**src/rtl/pc_fetch_unit_pkg.sv**
```systemverilog
// Shared definitions for the PC / instruction-fetch slice.
// Holds the pc_ctrl opcodes and the fetch FSM state encodings.
package pc_fetch_unit_pkg;

    // PC update opcodes carried on pc_ctrl.
    typedef enum logic [1:0] {
        PC_HOLD = 2'b00,
        PC_INC  = 2'b01,
        PC_JMP  = 2'b10,
        PC_REL  = 2'b11
    } pc_ctrl_e;

    // Fetch sequencer states.
    typedef enum logic [1:0] {
        S_IDLE = 2'b00,
        S_WAIT = 2'b01,
        S_DONE = 2'b10
    } fetch_state_e;

    // Width of the ROM latency down-counter (covers RD_LAT-1 for RD_LAT up to 4).
    localparam int CNT_W = 2;

endpackage : pc_fetch_unit_pkg

```
**src/rtl/pc_fetch_unit_if.sv**
```systemverilog
// Bus between the control unit / instruction ROM and the fetch unit.
// master = control unit + ROM side, slave = pc_fetch_unit.
interface pc_fetch_unit_if #(
    parameter int ADDR_W = 8,
    parameter int INS_W  = 16
) ();

    logic              en;
    logic              en_ram_in;
    logic              en_pc_pulse;
    logic [1:0]        pc_ctrl;
    logic [ADDR_W-1:0] offset_addr;
    logic [ADDR_W-1:0] rom_addr;
    logic              rom_rd;
    logic [INS_W-1:0]  rom_data;
    logic [INS_W-1:0]  ins;
    logic              en_ram_out;
    logic [ADDR_W-1:0] pc;
    logic              busy;
    logic              fetch_err;

    modport master (
        output en, en_ram_in, en_pc_pulse, pc_ctrl, offset_addr, rom_data,
        input  rom_addr, rom_rd, ins, en_ram_out, pc, busy, fetch_err
    );

    modport slave (
        input  en, en_ram_in, en_pc_pulse, pc_ctrl, offset_addr, rom_data,
        output rom_addr, rom_rd, ins, en_ram_out, pc, busy, fetch_err
    );

endinterface : pc_fetch_unit_if

```
**src/rtl/pc_fetch_unit_pc_reg.sv**
```systemverilog
// Program counter register with its next-PC mux.
// Optional macro BRANCH_REL_EN: when defined, PC_REL adds the signed offset;
// when undefined, PC_REL holds the PC and no adder for it is built.
module pc_fetch_unit_pc_reg
    import pc_fetch_unit_pkg::*;
#(
    parameter int ADDR_W   = 8,
    parameter int RESET_PC = 0
) (
    input  logic              clk,
    input  logic              rst_n,
    input  logic              en_i,
    input  logic              pulse_i,
    input  logic [1:0]        ctrl_i,
    input  logic [ADDR_W-1:0] offset_i,
    output logic [ADDR_W-1:0] pc_o
);

    logic [ADDR_W-1:0] pc_q;
    logic [ADDR_W-1:0] pc_d;

    // Next-PC selection; only an enabled update strobe changes the PC.
    always_comb begin
        pc_d = pc_q;
        if (en_i && pulse_i) begin
            case (pc_ctrl_e'(ctrl_i))
                PC_INC:  pc_d = pc_q + ADDR_W'(1);
                PC_JMP:  pc_d = offset_i;
`ifdef BRANCH_REL_EN
                // Adding an ADDR_W-bit two's-complement offset modulo 2^ADDR_W
                // is the same as adding its sign extension and truncating.
                PC_REL:  pc_d = pc_q + offset_i;
`endif
                default: pc_d = pc_q;
            endcase
        end
    end

    // PC register.
    always_ff @(posedge clk or negedge rst_n) begin
        if (!rst_n) begin
            pc_q <= ADDR_W'(RESET_PC);
        end else begin
            pc_q <= pc_d;
        end
    end

    assign pc_o = pc_q;

endmodule : pc_fetch_unit_pc_reg

```
**src/rtl/pc_fetch_unit.sv**
```systemverilog
// Program counter and instruction-fetch sequencer feeding the control unit.
// A fetch request latches the current PC onto rom_addr, waits RD_LAT cycles
// for the ROM and returns the word on ins with a one-cycle en_ram_out strobe.
// Optional macro BRANCH_REL_EN enables the signed relative PC branch.
module pc_fetch_unit
    import pc_fetch_unit_pkg::*;
#(
    parameter int ADDR_W   = 8,
    parameter int INS_W    = 16,
    parameter int RD_LAT   = 1,
    parameter int RESET_PC = 0
) (
    input  logic           clk,
    input  logic           rst_n,
    pc_fetch_unit_if.slave bus
);

    fetch_state_e      state_q, state_d;
    logic [CNT_W-1:0]  cnt_q, cnt_d;
    logic [ADDR_W-1:0] rom_addr_q, rom_addr_d;
    logic              rom_rd_q, rom_rd_d;
    logic [INS_W-1:0]  ins_q, ins_d;
    logic              en_ram_out_q, en_ram_out_d;
    logic              busy_q, busy_d;
    logic              fetch_err_q, fetch_err_d;
    logic [ADDR_W-1:0] pc_w;

    pc_fetch_unit_pc_reg #(
        .ADDR_W   (ADDR_W),
        .RESET_PC (RESET_PC)
    ) u_pc_reg (
        .clk      (clk),
        .rst_n    (rst_n),
        .en_i     (bus.en),
        .pulse_i  (bus.en_pc_pulse),
        .ctrl_i   (bus.pc_ctrl),
        .offset_i (bus.offset_addr),
        .pc_o     (pc_w)
    );

    // Fetch FSM next state and outputs; with en low everything holds so a
    // pending strobe survives the stall.
    always_comb begin
        state_d      = state_q;
        cnt_d        = cnt_q;
        rom_addr_d   = rom_addr_q;
        rom_rd_d     = rom_rd_q;
        ins_d        = ins_q;
        en_ram_out_d = en_ram_out_q;
        busy_d       = busy_q;
        fetch_err_d  = fetch_err_q;
        if (bus.en) begin
            rom_rd_d = 1'b0;
            case (state_q)
                // DONE retires the strobe and accepts a new request just like IDLE,
                // which makes back-to-back fetches possible.
                S_IDLE, S_DONE: begin
                    en_ram_out_d = 1'b0;
                    busy_d       = 1'b0;
                    state_d      = S_IDLE;
                    if (bus.en_ram_in) begin
                        // Uses the PC before any same-cycle update.
                        rom_addr_d = pc_w;
                        rom_rd_d   = 1'b1;
                        busy_d     = 1'b1;
                        cnt_d      = CNT_W'(RD_LAT - 1);
                        state_d    = S_WAIT;
                    end
                end
                S_WAIT: begin
                    if (bus.en_ram_in) begin
                        fetch_err_d = 1'b1;
                    end
                    if (cnt_q == '0) begin
                        ins_d        = bus.rom_data;
                        en_ram_out_d = 1'b1;
                        state_d      = S_DONE;
                    end else begin
                        cnt_d = cnt_q - CNT_W'(1);
                    end
                end
                default: state_d = S_IDLE;
            endcase
        end
    end

    // Fetch FSM and output registers; reset discards any in-flight fetch.
    always_ff @(posedge clk or negedge rst_n) begin
        if (!rst_n) begin
            state_q      <= S_IDLE;
            cnt_q        <= '0;
            rom_addr_q   <= '0;
            rom_rd_q     <= 1'b0;
            ins_q        <= '0;
            en_ram_out_q <= 1'b0;
            busy_q       <= 1'b0;
            fetch_err_q  <= 1'b0;
        end else begin
            state_q      <= state_d;
            cnt_q        <= cnt_d;
            rom_addr_q   <= rom_addr_d;
            rom_rd_q     <= rom_rd_d;
            ins_q        <= ins_d;
            en_ram_out_q <= en_ram_out_d;
            busy_q       <= busy_d;
            fetch_err_q  <= fetch_err_d;
        end
    end

    assign bus.rom_addr   = rom_addr_q;
    assign bus.rom_rd     = rom_rd_q;
    assign bus.ins        = ins_q;
    assign bus.en_ram_out = en_ram_out_q;
    assign bus.busy       = busy_q;
    assign bus.fetch_err  = fetch_err_q;
    assign bus.pc         = pc_w;

endmodule : pc_fetch_unit

```
**src/flat_wrapper.sv**
```systemverilog
// flat-port wrapper written by rule: the top's interface ports become plain ports
module pc_fetch_unit_flat import pc_fetch_unit_pkg::*;
#(
    parameter int ADDR_W   = 8,
    parameter int INS_W    = 16,
    parameter int RD_LAT   = 1,
    parameter int RESET_PC = 0
)
  (clk, rst_n, bus_en, bus_en_ram_in, bus_en_pc_pulse, bus_pc_ctrl, bus_offset_addr, bus_rom_data, bus_rom_addr, bus_rom_rd, bus_ins, bus_en_ram_out, bus_pc, bus_busy, bus_fetch_err);
  pc_fetch_unit_if #(.ADDR_W(ADDR_W), .INS_W(INS_W)) bus_i ();
  input  logic clk;
  input  logic rst_n;
  input wire logic [$bits(bus_i.en)-1:0] bus_en;
  input wire logic [$bits(bus_i.en_ram_in)-1:0] bus_en_ram_in;
  input wire logic [$bits(bus_i.en_pc_pulse)-1:0] bus_en_pc_pulse;
  input wire logic [$bits(bus_i.pc_ctrl)-1:0] bus_pc_ctrl;
  input wire logic [$bits(bus_i.offset_addr)-1:0] bus_offset_addr;
  input wire logic [$bits(bus_i.rom_data)-1:0] bus_rom_data;
  output wire logic [$bits(bus_i.rom_addr)-1:0] bus_rom_addr;
  output wire logic [$bits(bus_i.rom_rd)-1:0] bus_rom_rd;
  output wire logic [$bits(bus_i.ins)-1:0] bus_ins;
  output wire logic [$bits(bus_i.en_ram_out)-1:0] bus_en_ram_out;
  output wire logic [$bits(bus_i.pc)-1:0] bus_pc;
  output wire logic [$bits(bus_i.busy)-1:0] bus_busy;
  output wire logic [$bits(bus_i.fetch_err)-1:0] bus_fetch_err;
  assign bus_i.en = bus_en;
  assign bus_i.en_ram_in = bus_en_ram_in;
  assign bus_i.en_pc_pulse = bus_en_pc_pulse;
  assign bus_i.pc_ctrl = bus_pc_ctrl;
  assign bus_i.offset_addr = bus_offset_addr;
  assign bus_i.rom_data = bus_rom_data;
  assign bus_rom_addr = bus_i.rom_addr;
  assign bus_rom_rd = bus_i.rom_rd;
  assign bus_ins = bus_i.ins;
  assign bus_en_ram_out = bus_i.en_ram_out;
  assign bus_pc = bus_i.pc;
  assign bus_busy = bus_i.busy;
  assign bus_fetch_err = bus_i.fetch_err;
  pc_fetch_unit #(.ADDR_W(ADDR_W), .INS_W(INS_W), .RD_LAT(RD_LAT), .RESET_PC(RESET_PC)) u_core (.clk(clk), .rst_n(rst_n), .bus(bus_i));
endmodule
```
**config.mk**
```make
export PLATFORM = ihp-sg13g2
export DESIGN_NAME = pc_fetch_unit_flat
export DESIGN_NICKNAME = d
export VERILOG_FILES = /design/src/rtl/pc_fetch_unit_pkg.sv /design/src/rtl/pc_fetch_unit_if.sv /design/src/rtl/pc_fetch_unit_pc_reg.sv /design/src/rtl/pc_fetch_unit.sv /design/src/flat_wrapper.sv
export SDC_FILE = /design/constraint.sdc
export NUM_CORES = 1
export LEC_CHECK = 0
export BUFFER_PORTS_ARGS = -buffer_cell sg13g2_buf_1
export CAP_MARGIN = 25
export CORE_ASPECT_RATIO = 1.1
export CORE_MARGIN = 24
export CORE_UTILIZATION = 40
export CTS_CLUSTER_SIZE = 6
export DETAILED_ROUTE_END_ITERATION = 16
export PLACE_DENSITY = 0.76
export SYNTH_ARGS = -nofsm -noshare
export SYNTH_HDL_FRONTEND = slang
export SYNTH_SLANG_ARGS = --single-unit
```
**constraint.sdc**
```tcl
create_clock -name clk -period 0.9 [get_ports clk]
set_input_delay 0.135 -clock clk [delete_from_list [all_inputs] [get_ports clk]]
set_output_delay 0.135 -clock clk [all_outputs]
set_load 0.02 [all_outputs]
```
# Word level (Yosys, flattened, before mapping)
# Cells that the tools add are included.
# word_totals
ff_bits,40
inputBits,31
output_inout_bits,36
elab_cells,43
# classes
addsub,2
n_eq_ne,7
n_mux,11
n_reduce_logical,14
# op_table
cell,n
$pmux W8 S2,1
$reduce_and A3 Y1,4
$add A8 B1 Y8 const B,1
$pmux W2 S2,2
$mux W2,3
$reduce_and A2 Y1,3
$eq A2 B1 Y1 const B,2
$eq A2 B2 Y1 const B,2
$logic_not A2 Y1,2
$mux W1,4
$ne A2 B2 Y1 const B,2
$reduce_and A4 Y1,1
$reduce_bool A2 Y1,2
$ne A2 B1 Y1 const B,1
$pmux W1 S2,1
$reduce_or A2 Y1,1
$sub A2 B1 Y2 const B,1
$logic_and A1 B1 Y1,1

# Depth between registers and ports, before layout
# Gate-level depths: netlist of the first run.
# depth
ltp_word,4
depth_mapped,5
depth_no_buf,4

# Cells and area by module
# From an unflattened synthesis of the first run, not the netlist that was laid out.
# hier_totals
cells_unflattened,156
area_unflattened_um2,3356.5
# modules_own_cells
mod,n_inst,cells_each,area_per_inst_um2,seq_area_each_um2
pc_fetch_unit,1,87,2355.1,1567.6
pc_fetch_unit_pc_reg,1,69,1001.4,391.9

# Worst setup path before layout of the first run
# Ideal clock, no wire load.
# synth_timing
kind,register to register
startpoint,"register u_core.u_pc_reg.pc_q[0], in the netlist u_core.u_pc_reg.pc_o[0]"
endpoint,"register u_core.u_pc_reg.pc_q[6], in the netlist u_core.u_pc_reg.pc_o[6]"
setup_time_ns,0.124
arrival_ns,0.962
required_ns,0.776
path_slack_ns,-0.186
path_stages_with_launch,6
path_buffers,1
period_less_slack_ns,1.086
path_cell_list,dfrbpq_1 -> and4_1 -> buf_8 -> nand4_1 -> and3_1 -> or4_1
# synth_via
elab_chain_cells,2
# synth_lines
item,line_no,text
start: declaration,pc_fetch_unit_pc_reg.sv:19,logic [ADDR_W-1:0] pc_q;
start signal: assignment,pc_fetch_unit_pc_reg.sv:42,pc_q <= ADDR_W'(RESET_PC);
start signal: assignment,pc_fetch_unit_pc_reg.sv:44,pc_q <= pc_d;
$add A8 B1 Y8,pc_fetch_unit_pc_reg.sv:27,PC_INC: pc_d = pc_q + ADDR_W'(1);
$pmux W8 S2,pc_fetch_unit_pc_reg.sv:26,case (pc_ctrl_e'(ctrl_i))
# Every way passes these cells.
# A chain may end at the register's enable or synchronous reset.

# Worst setup path after layout of the first run
# layout_timing
startpoint,"register u_core.u_pc_reg.pc_q[1], in the netlist u_core.u_pc_reg.pc_o[1]"
endpoint,"register u_core.u_pc_reg.pc_q[6], in the netlist u_core.u_pc_reg.pc_o[6]"
# The elaborated chain is that of the path after synthesis.

==> summary.md, run 1 <==
| Metric | Value |
|---|---|
| Slew margin rel. | 91.2% |
| Synth top area share | 60.2% |
| Rows | 24 |
| Setup crit start kind | flop |
| GP Congestion | 0.554 |
| I/O Pins | 67 |
| Share of layout cells above drive strength 1 | 12.0% |
| Post-layout min period | 0.931 ns |
| Die H | 143 um |
| Flop2flop setup slack | -0.03 ns |
| Comb pwr share | 26.7% |
| Hold_ws | 0.0860 ns |
| Antenna fix cells | 0 |
| H-tree depth | 3 |
| Die X | 134 um |
| CTS tree | done |
| RSZ-0062 raised after global routing | true |
| Required time worst endpoint | 1.00 ns |
| Maximum vdd drop | 19.8 mV |
| WL per Instance | 24.8 um |
| Layout net count | 293 |
| Antenna violations before repair | 0 |
| Clock share of power | 14.1% |
| Slew @ Worst Pin | 0.221 ns |
| Failing checks | setup timing |
| Syn. warnings | 1 |
| Avg Vias per Cell | 5.32 |
| Switching share of power | 25.3% |
| Final ANT Viol Nets | 0 |
| First-pass GRT wire length | 10.3 mm |
| Post-DP HPWL | 5.50 mm |
| Total CTS buffers | 9 |
| Fill cell count | 449 |
| Vias in the first global route | 1,575 |
| Leading area contributor after synthesis | dfrbpq_1 |
| Post-Syn Nets | 187 |
| Synth area leaders | dfrbpq_1 60%, mux2_1 12%, o21ai_1 3.6% |
| Port buffer count | 66 |
| Initial core utilization | 41.8% |
| Fin. Hold Viols | 0 |
| Distinct cells, synth | 27 |
| 1st-iter DRT viols | 49 |
| Post-Syn Instances | 156 |
| LEAKAGE | 0.245 uW |
| Setup TNS | -0.0350 ns |
| Net switching power | 1470 uW |
| Root buf cell | buf_4 |
| CP Data Arrival Time | 1.03 ns |
| Crit Reg-Reg Endpoint | u_core.u_pc_reg.pc_o[6] |
| Worst setup startpoint | u_core.u_pc_reg.pc_o[1] |
| FF+latch area | 1970 sq um |
| Die ar. | 19,100 sq um |
| Period utilisation layout | 103% |
| Core area | 7790 sq um |
| Crit path max fanout | 3 |
| Number of max-cap violations | 0 |
| Worst min path class | input port to flop |
| Flops & latches, synth | 40 |
| Worst skew pair latency | 0.22 ns |
| Final Max Slew Viols | 0 |
| Seq pwr share | 59.2% |
| Pin count of the biggest net entering global routing | 9 |
| Avg Synthesized Cell Area | 20.9 sq um |
| Fmax | 1.07 GHz |
| Vias | 1,414 |
| Syn-to-layout area delta | 28.6% |
| Max clock buf depth | 2 |
| P per Cell Area | 1390 nW/um^2 |
| Setup violators final | 2 |
| Drt total wl | 6.59 mm |
| Setup Skew | 0.00341 ns |
| CP Capture Type | flop |
| DRC Markers | 0 |
| Multi-input gate area | 1190 sq um |
| TritonRoute pass-1 iters | 4 |
| Worst setup path class | flop to flop |
| Sequential-to-total area share from yosys stat | 60.2% |
| Outcome | finished, violations left |
| Total global routing overflow | 0 |
| Worst-path clk slew | 0.04 ns |
| Mapped cell area | 3260 sq um |
| Int Power | 4340 uW |
| Gr usage total | 4.95% |
| Critical Path End | u_core.u_pc_reg.pc_o[6] |
| Worst Slack Setup Final | -0.0313 ns |
| Worst R2R Path Depth | 4 |
| Num tapcells | 0 |
| Pre-CTS WS | -0.0634 ns |
| Hold Path Stages | 3 |
| Pins over their fanout limit | 0 |
| # clock sinks | 40 |
| Worst reg2reg path startpoint | u_core.u_pc_reg.pc_o[1] |
metrics by stage:
step / area (sq um) / total power (uW) / utilization [%] / std cells
floorplan: 3270 / 4390 / - / 156
global placement: 3950 / 4990 / 50.6 / 250
detailed placement: 3950 / 5040 / 50.6 / 250
CTS: 4120 / 5870 / 52.9 / 265
global route: 4190 / 6170 / 53.7 / 266
finish: 4190 / 5810 / 53.7 / 266
worst min-delay path by stage:
stage	startpoint	to	slack (ns)
3_5_place_dp	u_core.bus.rom_addr[4]	u_core.bus.rom_addr[4]	0.28
4_1_cts	bus_offset_addr[0]	u_core.u_pc_reg.pc_o[0]	0.07
3_3_place_gp	u_core.bus.en_ram_out	u_core.bus.en_ram_out	0.27
2_1_floorplan	bus_en	u_core.cnt_q[1]	0.21
5_1_grt	bus_offset_addr[0]	u_core.u_pc_reg.pc_o[0]	0.07
6_report	bus_offset_addr[0]	u_core.u_pc_reg.pc_o[0]	0.09
synthesized netlist by cell type (all sizes together):
cell type  instances
inv                8
nand3b             1
or4                1
and2               3
and3               2
nand3              5
a21oi             11
nor2b              4
and4               3
a21o               3
or2                1
a22oi              3
mux2              23
nand2              9
buf                6
nor4               2
nor3               2
nor2               6
nand4              2
nand2b             8
dfrbpq            40
o21ai             13
power by group through the flow:
| stage | clock network [uW] | logic (uW) | registers [uW] |
|---|---|---|---|
| global placement | 0 | 1520 | 3470 |
| floorplan | 0 | 544 | 3850 |
| finish | 818 | 1550 | 3440 |
| detailed placement | 0 | 1550 | 3480 |
| CTS | 848 | 1570 | 3460 |
| global route | 935 | 1720 | 3510 |
kinds of logic after synthesis:
| logic type | share of synthesized area (%) |
|---|---|
| compound gates | 8.85 |
| simple gates | 14.2 |
| flops | 60.2 |
| buf+inv | 3.96 |
| mux | 12.9 |
what timing repair did:
action,4_1_cts,5_1_grt
gates resized for setup,0,10
cloned,0,0
setup endpoints to repair,2,21
hold buffers,0,0
hold endpoints to repair,0,0
pin swaps,0,6
setup buffers,0,1
sequential cells by signal (all words and copies together) (netlist names):
name                   flops
u_core.state_q             2
u_core.bus.busy            1
u_core.u_pc_reg.pc_o       8
u_core.bus.fetch_err       1
u_core.bus.en_ram_out      1
u_core.bus.rom_rd          1
u_core.bus.ins            16
u_core.cnt_q               2
u_core.bus.rom_addr        8
layout make-up:
class	count	area share, %
Sequential cell	40	46.9
Multi-Input combinational cell	102	28.4
Timing Repair Buffer	101	19.4
Clock buffer	15	4.16
Inverter	8	1.04
cells in the final DEF, fill, tap and decap left out, drive strengths merged:
cell    netlist  layout
a21o          3       3
a21oi        11      11
a22oi         3       3
and2          3       3
and3          2       2
and4          3       3
buf           6     116
dfrbpq       40      40
inv           8       8
mux2         23      23
nand2         9       9
nand2b        8       8
nand3         5       5
nand3b        1       1
nand4         2       2
nor2          6       6
nor2b         4       4
nor3          2       2
nor4          2       2
o21ai        13      13
or2           1       1
or4           1       1
metal layers:
layer | wire length, um | part of all wire, % | GRT usage (%)
Metal2 | 3280 | 50 | 11.9
Metal3 | 3230 | 49 | 8.34
Metal5 | 0 | 0 | 0
Metal4 | 78 | 1.2 | 0
critical path, stage by stage (launching register included):
cell	delay [ns]
dfrbpq_2	0.19
and4_1	0.19
nand4_1	0.17
and3_1	0.11
or4_1	0.16
No activity file was read; power rests on OpenSTA's default activity.
==> run 2: changes to the inputs <==
PLACE_DENSITY = 0.73   (was 0.76)
clock period = 1.1 ns   (was 0.9 ns; I/O delays follow)
==> run 2 against run 1 <==
Compared with the run above:
- the flow now finishes without violations
- sequential power decreased by 18%
- first-iteration DRC count down 10%
- fmax fell by 6.0%
- global-route usage shrank 0.26 points
- hold slack gained 0.032 ns
- flip-flop and latch count stayed put
- final cell count is 6.8% lower
- setup slack improved by 0.14 ns
- power down 21%
==> summary.md, run 2 (synthesis gave the netlist of run 1 again) <==
| Metric | Value |
|---|---|
| Outcome | finished, final reports clean |
| CP delay by family, top | simple AND/OR/NAND/NOR gates |
| H-tree depth | 3 (unchanged) |
| Crit Reg-Reg Endpoint | u_core.u_pc_reg.pc_o[6] |
| Setup crit start kind | flop |
| Slew @ Worst Pin | 0.224 ns (+0.00303 ns) |
| Hold Path Stages | 3 (unchanged) |
| Layout net count | 281 (-4.1%) |
| Total CTS buffers | 9 (unchanged) |
| Rows | 24 (unchanged) |
| Final ANT Viol Nets | 0 (unchanged) |
| Worst Slack Setup Final | 0.110 ns (+0.141 ns) |
| Max clock buf depth | 2 (unchanged) |
| Final Max Slew Viols | 0 (unchanged) |
| Worst reg2reg path startpoint | u_core.u_pc_reg.pc_o[3] |
| Antenna violations before repair | 0 (unchanged) |
| Fill cell count | 450 (+0.22%) |
| I/O Pins | 67 (unchanged) |
| Port buffer count | 66 (unchanged) |
| CTS resizes | 0 (unchanged) |
| Post-layout min period | 0.990 ns (+0.0590 ns) |
| Die H | 143 um (unchanged) |
| Flop2flop setup slack | 0.11 ns (+0.14 ns) |
| Tot Pwr | 4620 uW (-21%) |
| Period utilisation layout | 90.0% (-13 points) |
| Gr usage total | 4.69% (-0.26 points) |
| Initial core utilization | 41.8% (unchanged) |
| Commonest non-fill, non-tap cell in the layout | buf_1 |
| Worst-path clk slew | 0.04 ns (about the same) |
| Num tapcells | 0 (unchanged) |
| Cts hold-fix bufs | 0 (unchanged) |
| 1st-iter DRT viols | 44 (-10%) |
| # clock sinks | 40 (unchanged) |
| Crit path max fanout | 4 (+1) |
| Pins over their fanout limit | 0 (unchanged) |
| Number of max-cap violations | 0 (unchanged) |
| Worst R2R Path Depth | 4 (unchanged) |
| Fin util | 51.2% (-2.6 points) |
| Root buf cell | buf_4 |
| Setup Skew | 0.00332 ns (-0.0000966 ns) |
| CP max stage cell | dfrbpq_1 |
| Setup TNS | 0 ns (+0.0350 ns) |
| Required time worst endpoint | 1.21 ns (+0.21 ns) |
| WL per Instance | 25.9 um (+4.4%) |
| Worst setup path class | flop to flop |
| Vias in the first global route | 1,489 (-5.5%) |
| GP Congestion | 0.564 (+1.9%) |
| WP buf/inv | 0 (unchanged) |
| Worst skew pair latency | 0.22 ns (about the same) |
| Number of flip-flops in the largest register | 16 (unchanged) |
| CP Capture Type | flop |
| DRC Markers | 0 (unchanged) |
| Worst min path class | input port to flop |
| Setup violators final | 0 (-2) |
| Worst path cell trace | and4_1, nand4_1, and3_1, or4_1 |
| P per Cell Area | 1160 nW/um^2 (-17%) |
| Commonest cells after routing, fill and taps aside | 83 x buf_1, 40 x dfrbpq_1, 22 x mux2_1, 13 x o21ai_1, 12 x buf_4 |
| CTS tree | done |
| Critical Path End | u_core.u_pc_reg.pc_o[6] |
| First-pass GRT wire length | 9.69 mm (-5.8%) |
| RSZ-0062 raised after global routing | false |
| Pre-CTS WS | 0.0155 ns (+0.0789 ns) |
| Pin count of the biggest net entering global routing | 9 (unchanged) |
| Fmax | 1.01 GHz (-6.0%) |
| Avg Vias per Cell | 5.63 (+6.0%) |
| Fin. Hold Viols | 0 (unchanged) |
| Vias | 1,397 (-1.2%) |
| Syn-to-layout area delta | 22.5% |
| Antenna fix cells | 0 (unchanged) |
| Worst setup startpoint | u_core.u_pc_reg.pc_o[3] |
| TritonRoute pass-1 iters | 4 (unchanged) |
| Drt total wl | 6.41 mm (-2.7%) |
| Core area | 7790 sq um (unchanged) |
| Share of layout cells above drive strength 1 | 6.85% (-5.2 points) |
| Die X | 134 um (unchanged) |
| Worst path depth | 4 (unchanged) |
| Post-DP HPWL | 5.34 mm (-2.9%) |
| Slowest stage delay, CP | 0.22 ns (+0.03 ns) |
| CP Data Arrival Time | 1.10 ns (+0.07 ns) |
| Die ar. | 19,100 sq um (unchanged) |
| Post-CTS setup buffers | 0 (unchanged) |
| Slew margin rel. | 91.0% (-0.12 points) |
| Maximum vdd drop | 8.18 mV (-59%) |
| LEAKAGE | 0.256 uW (+4.4%) |
| Total global routing overflow | 0 (unchanged) |
[run 2: changes by cell type in the layout (fill, tap and decap cells not counted), sizes merged]
cell and delta:
buf -18
[run 2: layout make-up]
cell class	count	area (sq um)	share of cell area, %
sequential	40	1960	49.1
timing repair buffer	89	688	17.2
inverter	8	43.5	1.09
clock buffer	9	131	3.27
multi-input combinational	102	1170	29.3
[run 2: metal layers]
metal	routed length (um)	GRT usage, %
Metal2	2960	10.2
Metal3	3430	8.68
Metal4	25	0
Metal5	0	0
[run 2: per-stage QoR]
step	std cells	instance area, sq um	hold slack [ns]
finish	248	3990	0.119
global route	248	3990	0.108
CTS	248	3990	0.110
detailed placement	239	3860	0.275
global placement	239	3860	0.272
floorplan	156	3260	0.237
[run 2: where the power goes]
group	switching, uW	internal, uW
sequential	186	2640
combinational	693	499
clock	303	299
[run 2: worst min-delay path by stage]
stage | start | slack [ns] | end
floorplan | bus_en | 0.24 | u_core.cnt_q[1]
global placement | u_core.bus.rom_addr[1] | 0.27 | u_core.bus.rom_addr[1]
detailed placement | u_core.bus.rom_addr[1] | 0.28 | u_core.bus.rom_addr[1]
CTS | bus_offset_addr[0] | 0.11 | u_core.u_pc_reg.pc_o[0]
global route | bus_offset_addr[0] | 0.11 | u_core.u_pc_reg.pc_o[0]
finish | bus_offset_addr[0] | 0.12 | u_core.u_pc_reg.pc_o[0]
[run 2: tightest hold or removal path, stage by stage]
cell and delay [ns]:
buf_1 0.05, nand3_1 0.04, nand2b_1 0.05
==> run 3: changes to the inputs <==
CORE_ASPECT_RATIO = 0.9   (was 1.1)
==> run 3 against run 2 <==
Compared with the run above:
- via count grew 0.43%
- non-clock buffer count grew 2
- fmax shrank 3.4%
- routed wire length grew 4.6%
- clock skew grew 0.0024 ns
- die area is essentially flat
- global-route usage grew 0.35 points
- flip-flop and latch count is the same
- sequential power is essentially flat
- clock power grew 0.7%
- register-to-register slack lost 0.04 ns
- critical path depth is the same
- largest power group unchanged
- highest routed layer unchanged
==> summary.md, run 3 (synthesis gave the netlist of run 1 again) <==
| Metric | Value |
|---|---|
| Setup crit start kind | flop |
| LEAKAGE | 0.240 uW (-6.2%) |
| Slowest stage delay, CP | 0.23 ns (about the same) |
| Rows | 21 (-13%) |
| Total global routing overflow | 0 (unchanged) |
| Fin cells | 250 (+0.81%) |
| Drt total wl | 6.71 mm (+4.6%) |
| I/O Pins | 67 (unchanged) |
| Die X | 143 um (+6.8%) |
| CP Capture Type | flop |
| P per Cell Area | 1150 nW/um^2 (-0.69%) |
| Fill cell count | 423 (-6.0%) |
| Share of layout cells above drive strength 1 | 6.80% (-0.055 points) |
| Outcome | finished, final reports clean |
| Root buf cell | buf_4 |
| Port buffer count | 66 (unchanged) |
| Num tapcells | 0 (unchanged) |
| Die ar. | 19,100 sq um (about the same) |
| Number of flip-flops in the largest register | 16 (unchanged) |
| Maximum vdd drop | 16.3 mV (+99%) |
| Total CTS buffers | 9 (unchanged) |
| Slew margin rel. | 90.9% (-0.11 points) |
| Layout net count | 283 (+0.71%) |
| Antenna fix cells | 0 (unchanged) |
| Pre-CTS WS | 0.00776 ns (-0.00774 ns) |
| Setup Skew | 0.00567 ns (+0.00236 ns) |
| Vias | 1,403 (+0.43%) |
| Commonest cells after routing, fill and taps aside | 85 x buf_1, 40 x dfrbpq_1, 22 x mux2_1, 13 x o21ai_1, 11 x a21oi_1 |
| Syn-to-layout area delta | 24.0% |
| Worst setup path class | flop to flop |
| CTS tree | done |
| Worst reg2reg path startpoint | u_core.u_pc_reg.pc_o[2] |
| CTS resizes | 0 (unchanged) |
| Cts hold-fix bufs | 0 (unchanged) |
| Post-layout min period | 1.03 ns (+0.0350 ns) |
| Setup TNS | 0 ns (unchanged) |
| Commonest non-fill, non-tap cell in the layout | buf_1 |
| CP Data Arrival Time | 1.13 ns (+0.03 ns) |
| # clock sinks | 40 (unchanged) |
| GP Congestion | 0.526 (-6.7%) |
| 1st-iter DRT viols | 54 (+23%) |
| Worst-path clk slew | 0.04 ns (about the same) |
| Worst R2R Path Depth | 4 (unchanged) |
| Number of max-cap violations | 0 (unchanged) |
| Fin. Hold Viols | 0 (unchanged) |
| Crit path max fanout | 5 (+1) |
| Final Max Slew Viols | 0 (unchanged) |
| Hold_ws | 0.120 ns (+0.00120 ns) |
| Placed cells | 241 (+0.84%) |
| DRC Markers | 0 (unchanged) |
| Worst path depth | 4 (unchanged) |
| Worst Slack Setup Final | 0.0747 ns (-0.0350 ns) |
| CP delay by family, top | simple AND/OR/NAND/NOR gates |
| Avg Vias per Cell | 5.61 (-0.37%) |
| Fmax | 0.975 GHz (-3.4%) |
| Tot Pwr | 4640 uW (+0.48%) |
| Vias in the first global route | 1,522 (+2.2%) |
| Setup violators final | 0 (unchanged) |
| Post-CTS setup buffers | 0 (unchanged) |
| Initial core utilization | 43.2% (+1.4 points) |
| Slew @ Worst Pin | 0.227 ns (+0.00264 ns) |
| Critical Path End | u_core.u_pc_reg.pc_o[6] |
| WL per Instance | 26.8 um (+3.8%) |
| Die H | 134 um (-6.3%) |
| Worst path cell trace | and4_1, nand4_1, and3_1, or4_1 |
| Multi-input gate area | 1170 sq um (unchanged) |
| Crit Reg-Reg Endpoint | u_core.u_pc_reg.pc_o[6] |
| Gr usage total | 5.04% (+0.35 points) |
| Worst skew pair latency | 0.22 ns (about the same) |
| H-tree depth | 3 (unchanged) |
| TritonRoute pass-1 iters | 4 (unchanged) |
| WP buf/inv | 0 (unchanged) |
| Period utilisation layout | 93.2% (+3.2 points) |
| Required time worst endpoint | 1.20 ns (about the same) |
| Final ANT Viol Nets | 0 (unchanged) |
| Pin count of the biggest net entering global routing | 9 (unchanged) |
| Max clock buf depth | 2 (unchanged) |
| Antenna violations before repair | 0 (unchanged) |
| Flop2flop setup slack | 0.07 ns (-0.04 ns) |
| Core area | 7540 sq um (-3.2%) |
| FF+latch area | 1960 sq um (unchanged) |
| Worst min path class | input port to flop |
| RSZ-0062 raised after global routing | false |
| CP max stage cell | dfrbpq_1 |
| Worst setup startpoint | u_core.u_pc_reg.pc_o[2] |
| First-pass GRT wire length | 10.4 mm (+7.1%) |
| Pins over their fanout limit | 0 (unchanged) |
| Post-DP HPWL | 5.64 mm (+5.5%) |
run 3: cell type report:
cell class	instances	area share, %
sequential	40	48.5
multi-input combinational	102	28.9
timing repair buffer	91	18.2
clock buffer	9	3.24
inverter	8	1.08
run 3: through the flow:
step	util [%]	cell area, sq um
after global placement	51.8	3910
after detailed placement	51.8	3910
after global routing	53.5	4040
after CTS	53.5	4040
final	53.5	4040
after floorplan	-	3260
run 3: routing by layer:
layer,GRT usage (%),up-vias,wire length [um]
Metal5,0,-,0
Metal4,0,0,130
Metal3,7.12,23,2610
Metal2,13.8,611,3970
Metal1,-,769,-
run 3: worst min-delay path by stage:
stage / startpoint / cells past startpoint / slack, ns / end
after global routing: bus_rom_data[14] / 2 / 0.11 / u_core.bus.ins[14]
final: bus_offset_addr[0] / 3 / 0.12 / u_core.u_pc_reg.pc_o[0]
after CTS: bus_offset_addr[0] / 3 / 0.12 / u_core.u_pc_reg.pc_o[0]
after floorplan: bus_en / 1 / 0.24 / u_core.cnt_q[1]
after global placement: u_core.bus.rom_addr[4] / 2 / 0.27 / u_core.bus.rom_addr[4]
after detailed placement: u_core.bus.en_ram_out / 2 / 0.28 / u_core.bus.en_ram_out
run 3: report_power, final:
part           switching (uW)  total (uW)  internal, uW
combinational             692        1200           503
clock                     307         607           299
sequential                201        2840          2640
run 3: worst register-to-register path, stage delays in order, from the launching register on:
cell	delay (ns)
dfrbpq_1	0.23
and4_1	0.19
nand4_1	0.18
and3_1	0.13
or4_1	0.17
